**src/rtl/easy_fifo_sync_stat_if.sv**
```systemverilog
// easy_fifo_sync_stat_if
// Groups the write side, read side and status/error signals of the
// easy_fifo_sync_stat FIFO into one bundle.
//   master : the producer/consumer logic using the FIFO
//   slave  : the FIFO itself
interface easy_fifo_sync_stat_if #(
  parameter int DWIDTH = 32,
  parameter int DEPTH  = 16
);

  // Write side
  logic [DWIDTH-1:0]        wr_data;
  logic                     wr_en;
  logic                     wr_full;
  logic                     wr_afull;

  // Read side
  logic                     rd_en;
  logic [DWIDTH-1:0]        rd_data;
  logic                     rd_valid;
  logic                     rd_empty;
  logic                     rd_aempty;

  // Fill level and sticky error reporting
  logic [$clog2(DEPTH):0]   count;
  logic                     overflow;
  logic                     underflow;
  logic                     clr_err;

  modport master (
    output wr_data,
    output wr_en,
    output rd_en,
    output clr_err,
    input  wr_full,
    input  wr_afull,
    input  rd_data,
    input  rd_valid,
    input  rd_empty,
    input  rd_aempty,
    input  count,
    input  overflow,
    input  underflow
  );

  modport slave (
    input  wr_data,
    input  wr_en,
    input  rd_en,
    input  clr_err,
    output wr_full,
    output wr_afull,
    output rd_data,
    output rd_valid,
    output rd_empty,
    output rd_aempty,
    output count,
    output overflow,
    output underflow
  );

endinterface

```
**src/rtl/easy_fifo_sync_stat.sv**
```systemverilog
// easy_fifo_sync_stat
// Single-clock FIFO with occupancy count, almost-full / almost-empty
// thresholds and two read modes:
//   FWFT = 0 : registered read, rd_data/rd_valid one cycle after rd_en
//   FWFT = 1 : first-word-fall-through, head word always on rd_data
// Optional feature macro: EASY_FIFO_ERR_FLAG_EN
//   defined   -> sticky overflow/underflow flags, cleared by clr_err
//   undefined -> overflow/underflow held at 0, clr_err ignored
// Every status flag is decoded from the registered count only, so the
// only input-to-output path is the FWFT head-word read from the array.
module easy_fifo_sync_stat #(
  parameter int DWIDTH        = 32,
  parameter int DEPTH         = 16,
  parameter int FWFT          = 0,
  parameter int AFULL_THRESH  = DEPTH - 2,
  parameter int AEMPTY_THRESH = 2
) (
  input  logic                  clk,
  input  logic                  rst_n,
  easy_fifo_sync_stat_if.slave  bus
);

  localparam int ADDR_W = $clog2(DEPTH);
  localparam int CNT_W  = ADDR_W + 1;

  localparam logic [CNT_W-1:0] DEPTH_C  = CNT_W'(DEPTH);
  localparam logic [CNT_W-1:0] AFULL_C  = CNT_W'(AFULL_THRESH);
  localparam logic [CNT_W-1:0] AEMPTY_C = CNT_W'(AEMPTY_THRESH);
  localparam logic [CNT_W-1:0] ONE_C    = CNT_W'(1);
  localparam logic [ADDR_W-1:0] PTR_INC = ADDR_W'(1);

  // Storage array; contents are never reset, stale words are simply
  // unreachable once the pointers and count are cleared.
  logic [DWIDTH-1:0] mem [DEPTH];

  logic [ADDR_W-1:0] wr_ptr_reg;
  logic [ADDR_W-1:0] wr_ptr_next;
  logic [ADDR_W-1:0] rd_ptr_reg;
  logic [ADDR_W-1:0] rd_ptr_next;
  logic [CNT_W-1:0]  count_reg;
  logic [CNT_W-1:0]  count_next;

  logic full;
  logic empty;
  logic wr_acc;
  logic rd_acc;

  // Flags come straight from the registered occupancy.
  assign full  = (count_reg == DEPTH_C);
  assign empty = (count_reg == '0);

  // A write into a full FIFO and a read from an empty one are refused;
  // because full and empty are exclusive, a simultaneous request on a
  // full FIFO still reads and on an empty FIFO still writes.
  assign wr_acc = bus.wr_en && !full;
  assign rd_acc = bus.rd_en && !empty;

  // Next pointers and occupancy from the accepted operations.
  always_comb begin
    wr_ptr_next = wr_ptr_reg;
    rd_ptr_next = rd_ptr_reg;
    count_next  = count_reg;

    if (wr_acc) begin
      wr_ptr_next = wr_ptr_reg + PTR_INC;
    end
    if (rd_acc) begin
      rd_ptr_next = rd_ptr_reg + PTR_INC;
    end

    unique case ({wr_acc, rd_acc})
      2'b10:   count_next = count_reg + ONE_C;
      2'b01:   count_next = count_reg - ONE_C;
      default: count_next = count_reg;
    endcase
  end

  // Pointer and occupancy registers, cleared asynchronously.
  always_ff @(posedge clk or negedge rst_n) begin
    if (!rst_n) begin
      wr_ptr_reg <= '0;
      rd_ptr_reg <= '0;
      count_reg  <= '0;
    end else begin
      wr_ptr_reg <= wr_ptr_next;
      rd_ptr_reg <= rd_ptr_next;
      count_reg  <= count_next;
    end
  end

  // Array write port: store the accepted word at the write pointer.
  always_ff @(posedge clk) begin
    if (wr_acc) begin
      mem[wr_ptr_reg] <= bus.wr_data;
    end
  end

  assign bus.count     = count_reg;
  assign bus.wr_full   = full;
  assign bus.wr_afull  = (count_reg >= AFULL_C);
  assign bus.rd_empty  = empty;
  assign bus.rd_aempty = (count_reg <= AEMPTY_C);

  generate
    if (FWFT != 0) begin : g_fwft
      // Head word is presented combinationally from the array, so a word
      // written on one edge is readable right after that edge.
      assign bus.rd_data  = mem[rd_ptr_reg];
      assign bus.rd_valid = !empty;
    end else begin : g_std
      logic [DWIDTH-1:0] rd_data_reg;
      logic              rd_valid_reg;

      // Registered read: capture the head word on an accepted read,
      // otherwise hold the last word; rd_valid marks the update cycle.
      always_ff @(posedge clk or negedge rst_n) begin
        if (!rst_n) begin
          rd_data_reg  <= '0;
          rd_valid_reg <= 1'b0;
        end else begin
          rd_valid_reg <= rd_acc;
          if (rd_acc) begin
            rd_data_reg <= mem[rd_ptr_reg];
          end
        end
      end

      assign bus.rd_data  = rd_data_reg;
      assign bus.rd_valid = rd_valid_reg;
    end
  endgenerate

`ifdef EASY_FIFO_ERR_FLAG_EN
  logic overflow_reg;
  logic overflow_next;
  logic underflow_reg;
  logic underflow_next;

  // Sticky error flags: a new error in the same cycle as clr_err wins,
  // so the event is never lost.
  always_comb begin
    overflow_next  = (overflow_reg  && !bus.clr_err) || (bus.wr_en && full);
    underflow_next = (underflow_reg && !bus.clr_err) || (bus.rd_en && empty);
  end

  // Error flag registers, cleared asynchronously.
  always_ff @(posedge clk or negedge rst_n) begin
    if (!rst_n) begin
      overflow_reg  <= 1'b0;
      underflow_reg <= 1'b0;
    end else begin
      overflow_reg  <= overflow_next;
      underflow_reg <= underflow_next;
    end
  end

  assign bus.overflow  = overflow_reg;
  assign bus.underflow = underflow_reg;
`else
  // Error reporting compiled out: the ports stay so the FIFO drops into
  // either build unchanged, and clr_err is deliberately left unused.
  logic clr_err_unused;
  assign clr_err_unused = bus.clr_err;

  assign bus.overflow  = 1'b0;
  assign bus.underflow = 1'b0;
`endif

endmodule

```
**src/flat_wrapper.sv**
```systemverilog
// flat-port wrapper written by rule: the top's interface ports become plain ports
module easy_fifo_sync_stat_flat 
#(
  parameter int DWIDTH        = 32,
  parameter int DEPTH         = 16,
  parameter int FWFT          = 0,
  parameter int AFULL_THRESH  = DEPTH - 2,
  parameter int AEMPTY_THRESH = 2
)
  (clk, rst_n, bus_wr_data, bus_wr_en, bus_rd_en, bus_clr_err, bus_wr_full, bus_wr_afull, bus_rd_data, bus_rd_valid, bus_rd_empty, bus_rd_aempty, bus_count, bus_overflow, bus_underflow);
  easy_fifo_sync_stat_if #(.DWIDTH(DWIDTH), .DEPTH(DEPTH)) bus_i ();
  input  logic clk;
  input  logic rst_n;
  input wire logic [$bits(bus_i.wr_data)-1:0] bus_wr_data;
  input wire logic [$bits(bus_i.wr_en)-1:0] bus_wr_en;
  input wire logic [$bits(bus_i.rd_en)-1:0] bus_rd_en;
  input wire logic [$bits(bus_i.clr_err)-1:0] bus_clr_err;
  output wire logic [$bits(bus_i.wr_full)-1:0] bus_wr_full;
  output wire logic [$bits(bus_i.wr_afull)-1:0] bus_wr_afull;
  output wire logic [$bits(bus_i.rd_data)-1:0] bus_rd_data;
  output wire logic [$bits(bus_i.rd_valid)-1:0] bus_rd_valid;
  output wire logic [$bits(bus_i.rd_empty)-1:0] bus_rd_empty;
  output wire logic [$bits(bus_i.rd_aempty)-1:0] bus_rd_aempty;
  output wire logic [$bits(bus_i.count)-1:0] bus_count;
  output wire logic [$bits(bus_i.overflow)-1:0] bus_overflow;
  output wire logic [$bits(bus_i.underflow)-1:0] bus_underflow;
  assign bus_i.wr_data = bus_wr_data;
  assign bus_i.wr_en = bus_wr_en;
  assign bus_i.rd_en = bus_rd_en;
  assign bus_i.clr_err = bus_clr_err;
  assign bus_wr_full = bus_i.wr_full;
  assign bus_wr_afull = bus_i.wr_afull;
  assign bus_rd_data = bus_i.rd_data;
  assign bus_rd_valid = bus_i.rd_valid;
  assign bus_rd_empty = bus_i.rd_empty;
  assign bus_rd_aempty = bus_i.rd_aempty;
  assign bus_count = bus_i.count;
  assign bus_overflow = bus_i.overflow;
  assign bus_underflow = bus_i.underflow;
  easy_fifo_sync_stat #(.DWIDTH(DWIDTH), .DEPTH(DEPTH), .FWFT(FWFT), .AFULL_THRESH(AFULL_THRESH), .AEMPTY_THRESH(AEMPTY_THRESH)) u_core (.clk(clk), .rst_n(rst_n), .bus(bus_i));
endmodule
```
**config.mk**
```make
export PLATFORM = asap7
export DESIGN_NAME = easy_fifo_sync_stat_flat
export DESIGN_NICKNAME = d
export VERILOG_FILES = /design/src/rtl/easy_fifo_sync_stat_if.sv /design/src/rtl/easy_fifo_sync_stat.sv /design/src/flat_wrapper.sv
export SDC_FILE = /design/constraint.sdc
export NUM_CORES = 1
export LEC_CHECK = 0
export BUFFER_PORTS_ARGS = -buffer_cell BUFx2_ASAP7_75t_R
export CORE_MARGIN = 2
export CORE_UTILIZATION = 47
export CORNER = TC
export CTS_CLUSTER_SIZE = 12
export DETAILED_ROUTE_END_ITERATION = 7
export PLACE_DENSITY = 0.63
export SYNTH_ARGS = -nofsm -noshare
export SYNTH_HDL_FRONTEND = slang
export SYNTH_SLANG_ARGS = --single-unit
export TNS_END_PERCENT = 1
```
**constraint.sdc**
```tcl
# times in ps, capacitances in fF
create_clock -name clk -period 1190 [get_ports clk]
set_input_delay 297.5 -clock clk [delete_from_list [all_inputs] [get_ports clk]]
set_output_delay 297.5 -clock clk [all_outputs]
set_load 10 [all_outputs]
```
### Yosys cells after proc, flatten, opt, wreduce, memory -nomap -nowiden

Memories as Yosys holds them, arrays and structs flattened. A register that Yosys moved wholly into a read port is not among the register bits.
Index checks and enable logic that the tools add are counted.

| cells by class | value |
|---|---|
| add/subtract/negate cells | 4 |
| order comparisons | 2 |
| equal/unequal tests | 3 |
| muxes and demuxes | 3 |
| reductions and logical operators | 7 |

Operator list:

| operator | number |
|---|---|
| $pmux W5 S2 | 1 |
| $add A4 B1 Y4 const B | 2 |
| $add A5 B1 Y5 const B | 1 |
| $eq A5 B5 Y1 const B | 1 |
| $ge A5 B4 Y1 const B | 1 |
| $le A5 B2 Y1 const B | 1 |
| $logic_not A5 Y1 | 1 |
| $sub A5 B1 Y5 const B | 1 |
| $logic_not A1 Y1 | 3 |
| $eq A2 B1 Y1 const B | 1 |
| $eq A2 B2 Y1 const B | 1 |
| $logic_and A1 B1 Y1 | 2 |
| $mux W1 | 2 |
| $reduce_bool A2 Y1 | 1 |

| word-level totals | value |
|---|---|
| register bits | 14 |
| bits in writable memories | 512 |
| input bits | 37 |
| output and inout bits | 44 |
| word-level logic and storage cells | 24 |
| memories kept | 1 |

Memories:

| memory | words | width | rd ports | clocked after Yosys merged registers in | wr ports | RTL line | text |
|---|---|---|---|---|---|---|---|
| u_core.mem | 16 | 32 | 1 | 1 | 1 | easy_fifo_sync_stat.sv:34 | `logic [DWIDTH-1:0] mem [DEPTH];` |

### Logic depth before layout (Yosys ltp)

Gate-level depths: netlist of the first run.

| logic depth | value |
|---|---|
| depth in word-level cells | 5 |
| gate-level depth with buffers | 13 |
| depth with buffers taken out | 11 |

### Worst setup path after synthesis of the first run

No wires, ideal clock.

| timing path | value |
|---|---|
| kind | input-to-reg |
| start point | in bus_rd_en |
| end point | reg u_core.count_reg[3] (netlist: u_core.bus.count[3]) |
| setup time | 18.9 ps |
| arrival time | 574.4 ps |
| required time | 1171.1 ps |
| slack | 596.6 ps |
| stages on the path | 12 |
| buffers on the path | 1 |
| cell sequence | INVx1 > AO21x1 > BUFx3 > AO21x1 > INVx2 > FAx1 > INVx1 > FAx1 > INVx1 > AND4x1 > OR4x1 > XNOR2x2 |

| on the way | value |
|---|---|
| word-level cells in the longest chain between the ends | 3 |
| elaborated cells between the ends (all ways) | 5 |
| those cells by class | eq/ne (2); mux (1); reduce/logical (2) |

RTL lines:

| element | RTL line | text |
|---|---|---|
| start: declaration | flat_wrapper.sv:16 | `input wire logic [$bits(bus_i.rd_en)-1:0] bus_rd_en;` |
| $logic_and A1 B1 Y1 * | easy_fifo_sync_stat.sv:56 | `assign rd_acc = bus.rd_en && !empty;` |
| $eq A2 B1 Y1 / $eq A2 B2 Y1 (equally long branches) | easy_fifo_sync_stat.sv:71 | `unique case ({wr_acc, rd_acc})` |
| $pmux W5 S2 / $reduce_bool A2 Y1 (equally long branches) | -- |  |
| end signal: assignment | easy_fifo_sync_stat.sv:87 | `count_reg <= count_next;` |
| end: declaration | easy_fifo_sync_stat.sv:40 | `logic [CNT_W-1:0] count_reg;` |

Every way passes the cells marked *; elsewhere a longest branch is shown, timed or not.
A chain may end at the register's enable or synchronous reset.

### Final worst setup path of the first run

| timing path | value |
|---|---|
| start point | in bus_wr_en |
| end point | mem u_core.mem[9][5] |

| on the way | value |
|---|---|
| word-level cells in the longest chain between the ends | 3 |

RTL lines:

| element | RTL line | text |
|---|---|---|
| start: declaration | flat_wrapper.sv:15 | `input wire logic [$bits(bus_i.wr_en)-1:0] bus_wr_en;` |
| $logic_and A1 B1 Y1 | easy_fifo_sync_stat.sv:55 | `assign wr_acc = bus.wr_en && !full;` |
| $mux W1 | easy_fifo_sync_stat.sv:93 | `if (wr_acc) begin` |
| $mux W1 (not written as such) | easy_fifo_sync_stat.sv:94 | `mem[wr_ptr_reg] <= bus.wr_data;` |
| end: declaration | easy_fifo_sync_stat.sv:34 |  |

Every way passes these cells.

==> results.md, run 1 <==
- FMAX: 1.60 GHz
- Sequential Area: 167 um2
- Max incr delay on CP: 137 ps
- Max-Cap Viols: 0
- Drt via density: 7.83
- Worst R2R Path Depth: 6
- Top sig layer: M6
- Crit-path leading delay family: simple AND/OR/NAND/NOR gates
- Wire length on M2: 3170 um
- Hold buffer count at cts: 0
- WP data required: 1276 ps
- # fillers: 3839
- DR DRC count: 0
- Fin. max-slew vios: 16
- Primary FF master, synth: DFFHQNx1
- Wirelength per Cell: 2.65 um
- Status: finished with violations
- CTS tree: done
- Post-CTS Resized: 0
- Worst min-delay path class: flop to flop
- Peak supply drop: 2.74 mV
- Slack of the worst reg-to-reg path: 669 ps
- Die span in x: 32.2 um
- RSZ-0062 raised after global routing: false
- Fin crit share: 52.6%
- Worst r2r src: u_core.bus.count[3]
- FP Rows: 103
- Final Skew: 11.4 ps
- GPL Wtd Cong: 0.535
- Grt total ovfl: 0
- Via count: 23700
- Diode count: 0
- CTS Buffer Depth: 3
- Ratio of cells with drive above 1 in the final layout: 23.5%
- Area growth syn-to-layout: 3.01%
- Most frequent cells in the layout: 529 x AO21x1, 512 x DFFHQNx1, 451 x NOR2x1
- Critical Path, Cell by Cell: BUFx2 > INVx1 > AOI21x1 > AND5x1 > BUFx3 > NOR2x1 > AO21x1
- Clock sink count: 558
- Vias in the first global route: 21600
- Yosys cell types: 38
- Die area: 1040 um2
- Worst setup SP type: input pin
- Root buf cell: BUFx8
- Min-delay src: u_core.mem[14][28]
- DR WL M4: 679 um
- Post-DP HPWL: 4390 um
- Die height: 32.2 um
- Most common cell after layout, fill and taps aside: AO21x1
- Critical path endpoint category: flop
- Avg Cell Area, Syn: 0.134 um2
- Total global-route track usage: 9.09%
- LEAKAGE: 297 nW
- Number of flip-flops in the largest register: 512
- IO Count: 81
- Mapped cell area: 374 um2
- Tightest Pin Transition: 326 ps
- Cells after Synth: 2796
- Synth Register Bits: 558
- WP depth: 7
- Largest net degree at the start of global routing: 243
- Post-synth ARST share: 8.24%
- Initial Utilization: 47.8%
- Critical path class: input pin to flop
- Post-DRT Antenna Nets: 0
- Std-Cell Core Area: 782 um2
- CP endpoint: u_core.mem[9][5]
- Max Fanout on Critical Path: 44
- Total Nets Final: 2784
- Failing checks: slew limit
- Crit path from: bus_wr_en
- M3 Wirelength: 3980 um
- Hold WS: 51.0 ps
- Setup violators final: 0
- Tmin final: 626 ps
- Worst-Skew Late Latency: 101 ps
- Postcts setup bufs: 0
- YS warnings: 1
- CTS Buf Count: 52
- Routed wire length: 8030 um
- Slowest stage cell, crit path: AND5x1
- Port bufs: 77
- 1st-iter DRT viols: 538
- FF-to-FF End: u_core.mem[9][5]
- Area of the multi-input gates: 175 um2
- Clock-pin slew on the worst setup and hold paths: 12 ps
- First-pass GRT wire length: 12100 um
- CTS H-tree depth: 2
- Setup Total Neg Slack: 0 ps
- Hold Violations, Final: 0
- CP arrival: 712 ps
- Pre-Repair DR Iteration Count: 4
- Buf/Inv on CP: 3
- Slew headroom: -1.93%
- Pwr dens: 8420 nW/um2
- Seq/Total Area, Yosys: 44.6%
layout make-up:
cell class              count  share of cell area [%]
tie cells                  48                   0.545
inverters                 153                    1.77
clock buffers              80                    4.67
flip-flops and latches    558                    43.3
well taps                 258                    1.95
clock inverters             3                   0.163
repair buffers            105                    2.21
multi-input cells        1827                    45.4
how the worst min path moves through the flow:
stage	cells after the start	end	slack [ps]
final	1	u_core.mem[14][28]	51
after global routing	1	u_core.mem[14][28]	51
after CTS	1	u_core.mem[14][28]	51
after detailed placement	1	u_core.mem[14][26]	51
after global placement	1	u_core.mem[14][11]	50
after floorplan	1	u_core.mem[14][10]	49
layer usage:
metal	GRT usage, %	vias to the layer above
M3	19.3	1200
M5	1.69	3
M6	0	0
M7	0	-
M1	-	9167
M4	1.85	138
M2	21.1	13200
synthesized netlist by cell type (2+ instances only):
cell type / count / share of area [%]
OR3x1: 33 / 0.77
AND2x2: 139 / 3.3
AO221x1: 58 / 2.3
OAI21x1: 64 / 2.0
AND4x1: 15 / 0.41
OR2x2: 33 / 0.77
AND3x1: 3 / 0.070
INVx2: 2 / 0.031
BUFx3: 40 / 0.94
AND5x1: 3 / 0.094
OAI22x1: 26 / 1.0
OR4x1: 3 / 0.082
DFFASRHQNx1: 46 / 4.7
FAx1: 2 / 0.11
XNOR2x2: 6 / 0.26
OA211x2: 99 / 3.1
OA21x2: 67 / 1.8
BUFx6f: 31 / 1.2
BUFx4f: 8 / 0.25
BUFx2: 157 / 3.1
INVx1: 151 / 1.8
AOI22x1: 12 / 0.47
XNOR2x1: 2 / 0.094
DFFHQNx1: 512 / 40
NAND2x1: 163 / 3.8
AO21x2: 108 / 2.9
AO21x1: 529 / 12
AND5x2: 4 / 0.31
BUFx12f: 19 / 1.3
AOI21x1: 3 / 0.094
NOR2x1: 451 / 11
through the flow:
step           instance area, um2  utilization (%)  worst slack, ps  instances  total power, mW
4_1_cts                       385             49.3              573       3032             3.25
3_3_place_gp                  367             46.9              482       2949             2.71
5_1_grt                       385             49.3              550       3032             3.35
3_5_place_dp                  367             46.9              479       2949             2.73
6_report                      385             49.3              564       3032             3.25
2_1_floorplan                 376                -              597       2842             2.61
power by group:
part,total (mW),internal (mW),switching (mW),leakage (nW)
registers,1.33,1.10,0.226,126
logic,1.40,0.738,0.659,143
clock network,0.523,0.308,0.214,27.8
total,3.25,2.15,1.10,297
kinds of logic (layout without fill, tap and decap cells):
kind of cell	count (synthesis)	count (layout)	synth area share [%]
compound gates	968	968	26.1
simple gates	848	848	20.1
flops	558	558	44.6
buf+inv	409	341	8.61
xor+xnor	9	9	0.394
fa+ha+maj	2	2	0.109
other cells	2	48	0.0234
No activity file was read; power rests on OpenSTA's default activity.
==> inputs of run 2 (changes only) <==
==> constraint.sdc (replaced) <==
# times in ps, capacitances in fF
create_clock -name clk -period 600 [get_ports clk]
set_input_delay 150 -clock clk [delete_from_list [all_inputs] [get_ports clk]]
set_output_delay 150 -clock clk [all_outputs]
set_load 10 [all_outputs]
==> results.md, run 2 (synthesized netlist as in run 1, its figures left out) <==
- Worst-Skew Late Latency: 103 ps
- First-pass GRT wire length: 12100 um
- CTS Buf Count: 52
- Final non-filler cell total: 3038
- Peak supply drop: 8.34 mV
- IO Count: 81
- CTS tree: done
- Max Fanout on Critical Path: 10
- Die span in x: 32.2 um
- Fin. max-slew vios: 0
- Pwr dens: 16700 nW/um2
- Pwr Total: 6.47 mW
- Most frequent cells in the layout: 529 x AO21x1, 512 x DFFHQNx1, 451 x NOR2x1
- Sw Ratio: 33.9%
- Grt total ovfl: 0
- Max incr delay on CP: 73 ps
- Tightest Pin Transition: 295 ps
- Clock power share: 16.2%
- WP data required: 450 ps
- DR WL M4: 601 um
- Total global-route track usage: 9.07%
- Final Skew: 11.2 ps
- Final WS setup: 137 ps
- Most common cell after layout, fill and taps aside: AO21x1
- LEAKAGE: 301 nW
- Reg power frac: 40.8%
- Largest net degree at the start of global routing: 355
- Clock sink count: 558
- Slew headroom: 7.90%
- Post-DRT Antenna Nets: 0
- Initial Utilization: 47.8%
- Switching power: 2.19 mW
- Placed cells: 2954
- GPL Wtd Cong: 0.547
- Fin crit share: 77.2%
- CP arrival: 313 ps
- Port bufs: 77
- Pre-Repair DR Iteration Count: 4
- CTS Buffer Depth: 3
- Area growth syn-to-layout: 3.60%
- RSZ-0062 raised after global routing: false
- DR DRC count: 0
- Hold buffer count at cts: 0
- Crit-path leading delay family: simple AND/OR/NAND/NOR gates
- CTS H-tree depth: 2
- Die area: 1040 um2
- Clock-pin slew on the worst setup and hold paths: 13 ps
- Routed wire length: 8030 um
- Critical path class: flop to primary output
- Drt via density: 7.83
- Setup Total Neg Slack: 0 ps
- Placed cell area: 369 um2
- Diode count: 0
- Hold WS: 50.8 ps
- 1st-iter DRT viols: 596
- Gate power share: 43.0%
- Critical path endpoint category: primary output
- Vias in the first global route: 21600
- Die height: 32.2 um
- Status: complete, no violations
- Pint: 4.27 mW
- Via count: 23800
- Wirelength per Cell: 2.64 um
- Std-Cell Core Area: 782 um2
- Root buf cell: BUFx8
- FP Rows: 103
- Max-Cap Viols: 0
- # fillers: 3842
- Fin area: 388 um2
- Post-CTS Resized: 0
- Post-DP HPWL: 4340 um
- Number of flip-flops in the largest register: 512
- Worst min-delay path class: flop to flop
- Worst setup SP type: flop
- Total Nets Final: 2789
- Setup violators final: 0
- Critical Path, Cell by Cell: AND4x1 > AND2x2 > BUFx2
- Layout Utilization: 49.5%
- Wire length on M2: 3220 um
- Buf/Inv on CP: 1
- Ratio of cells with drive above 1 in the final layout: 23.6%
- M3 Wirelength: 4010 um
- FMAX: 2.16 GHz
- Tmin final: 463 ps
- Slowest stage cell, crit path: DFFASRHQNx1
- Postcts setup bufs: 0
- Pre-CTS setup slack: 141 ps
- Hold Violations, Final: 0
run 2: worst reg2reg max path, stage delays in order (launching register included):
cell	delay, ps
DFFASRHQNx1	71
AND4x1	66
AO21x1	33
AO21x1	25
INVx2	17
FAx1	30
INVx1	25
FAx1	44
INVx1	15
AND4x1	19
OR4x1	39
XNOR2x2	30
run 2: worst paths after layout:
check	cells after the start	from	endpoint	slack, ps
max reg2reg	11	u_core.bus.count[0]	u_core.bus.count[3]	166
min	1	u_core.mem[14][10]	u_core.mem[14][10]	51
min reg2reg	1	u_core.mem[14][10]	u_core.mem[14][10]	51
min in group asynchronous	1	rst_n	u_core.bus.rd_data[3]	60
max	3	u_core.bus.count[3]	bus_wr_full	137
max in group asynchronous	2	rst_n	u_core.bus.rd_data[25]	425
run 2: final cells by class:
cell class | instances | area [um2] | area share [%]
multi-input cells | 1827 | 175 | 45.2
flip-flops and latches | 558 | 167 | 43.0
clock buffers | 80 | 18.0 | 4.64
repair buffers | 110 | 10.3 | 2.66
well taps | 258 | 7.52 | 1.94
inverters | 153 | 6.81 | 1.76
tie cells | 48 | 2.10 | 0.542
clock inverters | 4 | 1.06 | 0.275
run 2: per-layer routing:
layer | part of all wire (%) | global-route usage (%) | vias up
M3 | 50 | 19.4 | 1108
M5 | 2.5 | 1.72 | 0
M4 | 7.5 | 1.59 | 146
M2 | 40 | 21.1 | 13400
M6 | 0 | 0 | 0
M1 | - | - | 9177
M7 | 0 | 0 | -
run 2: power by group through the flow:
stage | Combinational [mW] | Sequential, mW | Clock, mW
6_report | 2.78 | 2.64 | 1.05
4_1_cts | 2.78 | 2.64 | 1.06
5_1_grt | 2.90 | 2.67 | 1.09
3_5_place_dp | 2.76 | 2.67 | 0
2_1_floorplan | 2.58 | 2.59 | 0
3_3_place_gp | 2.74 | 2.66 | 0
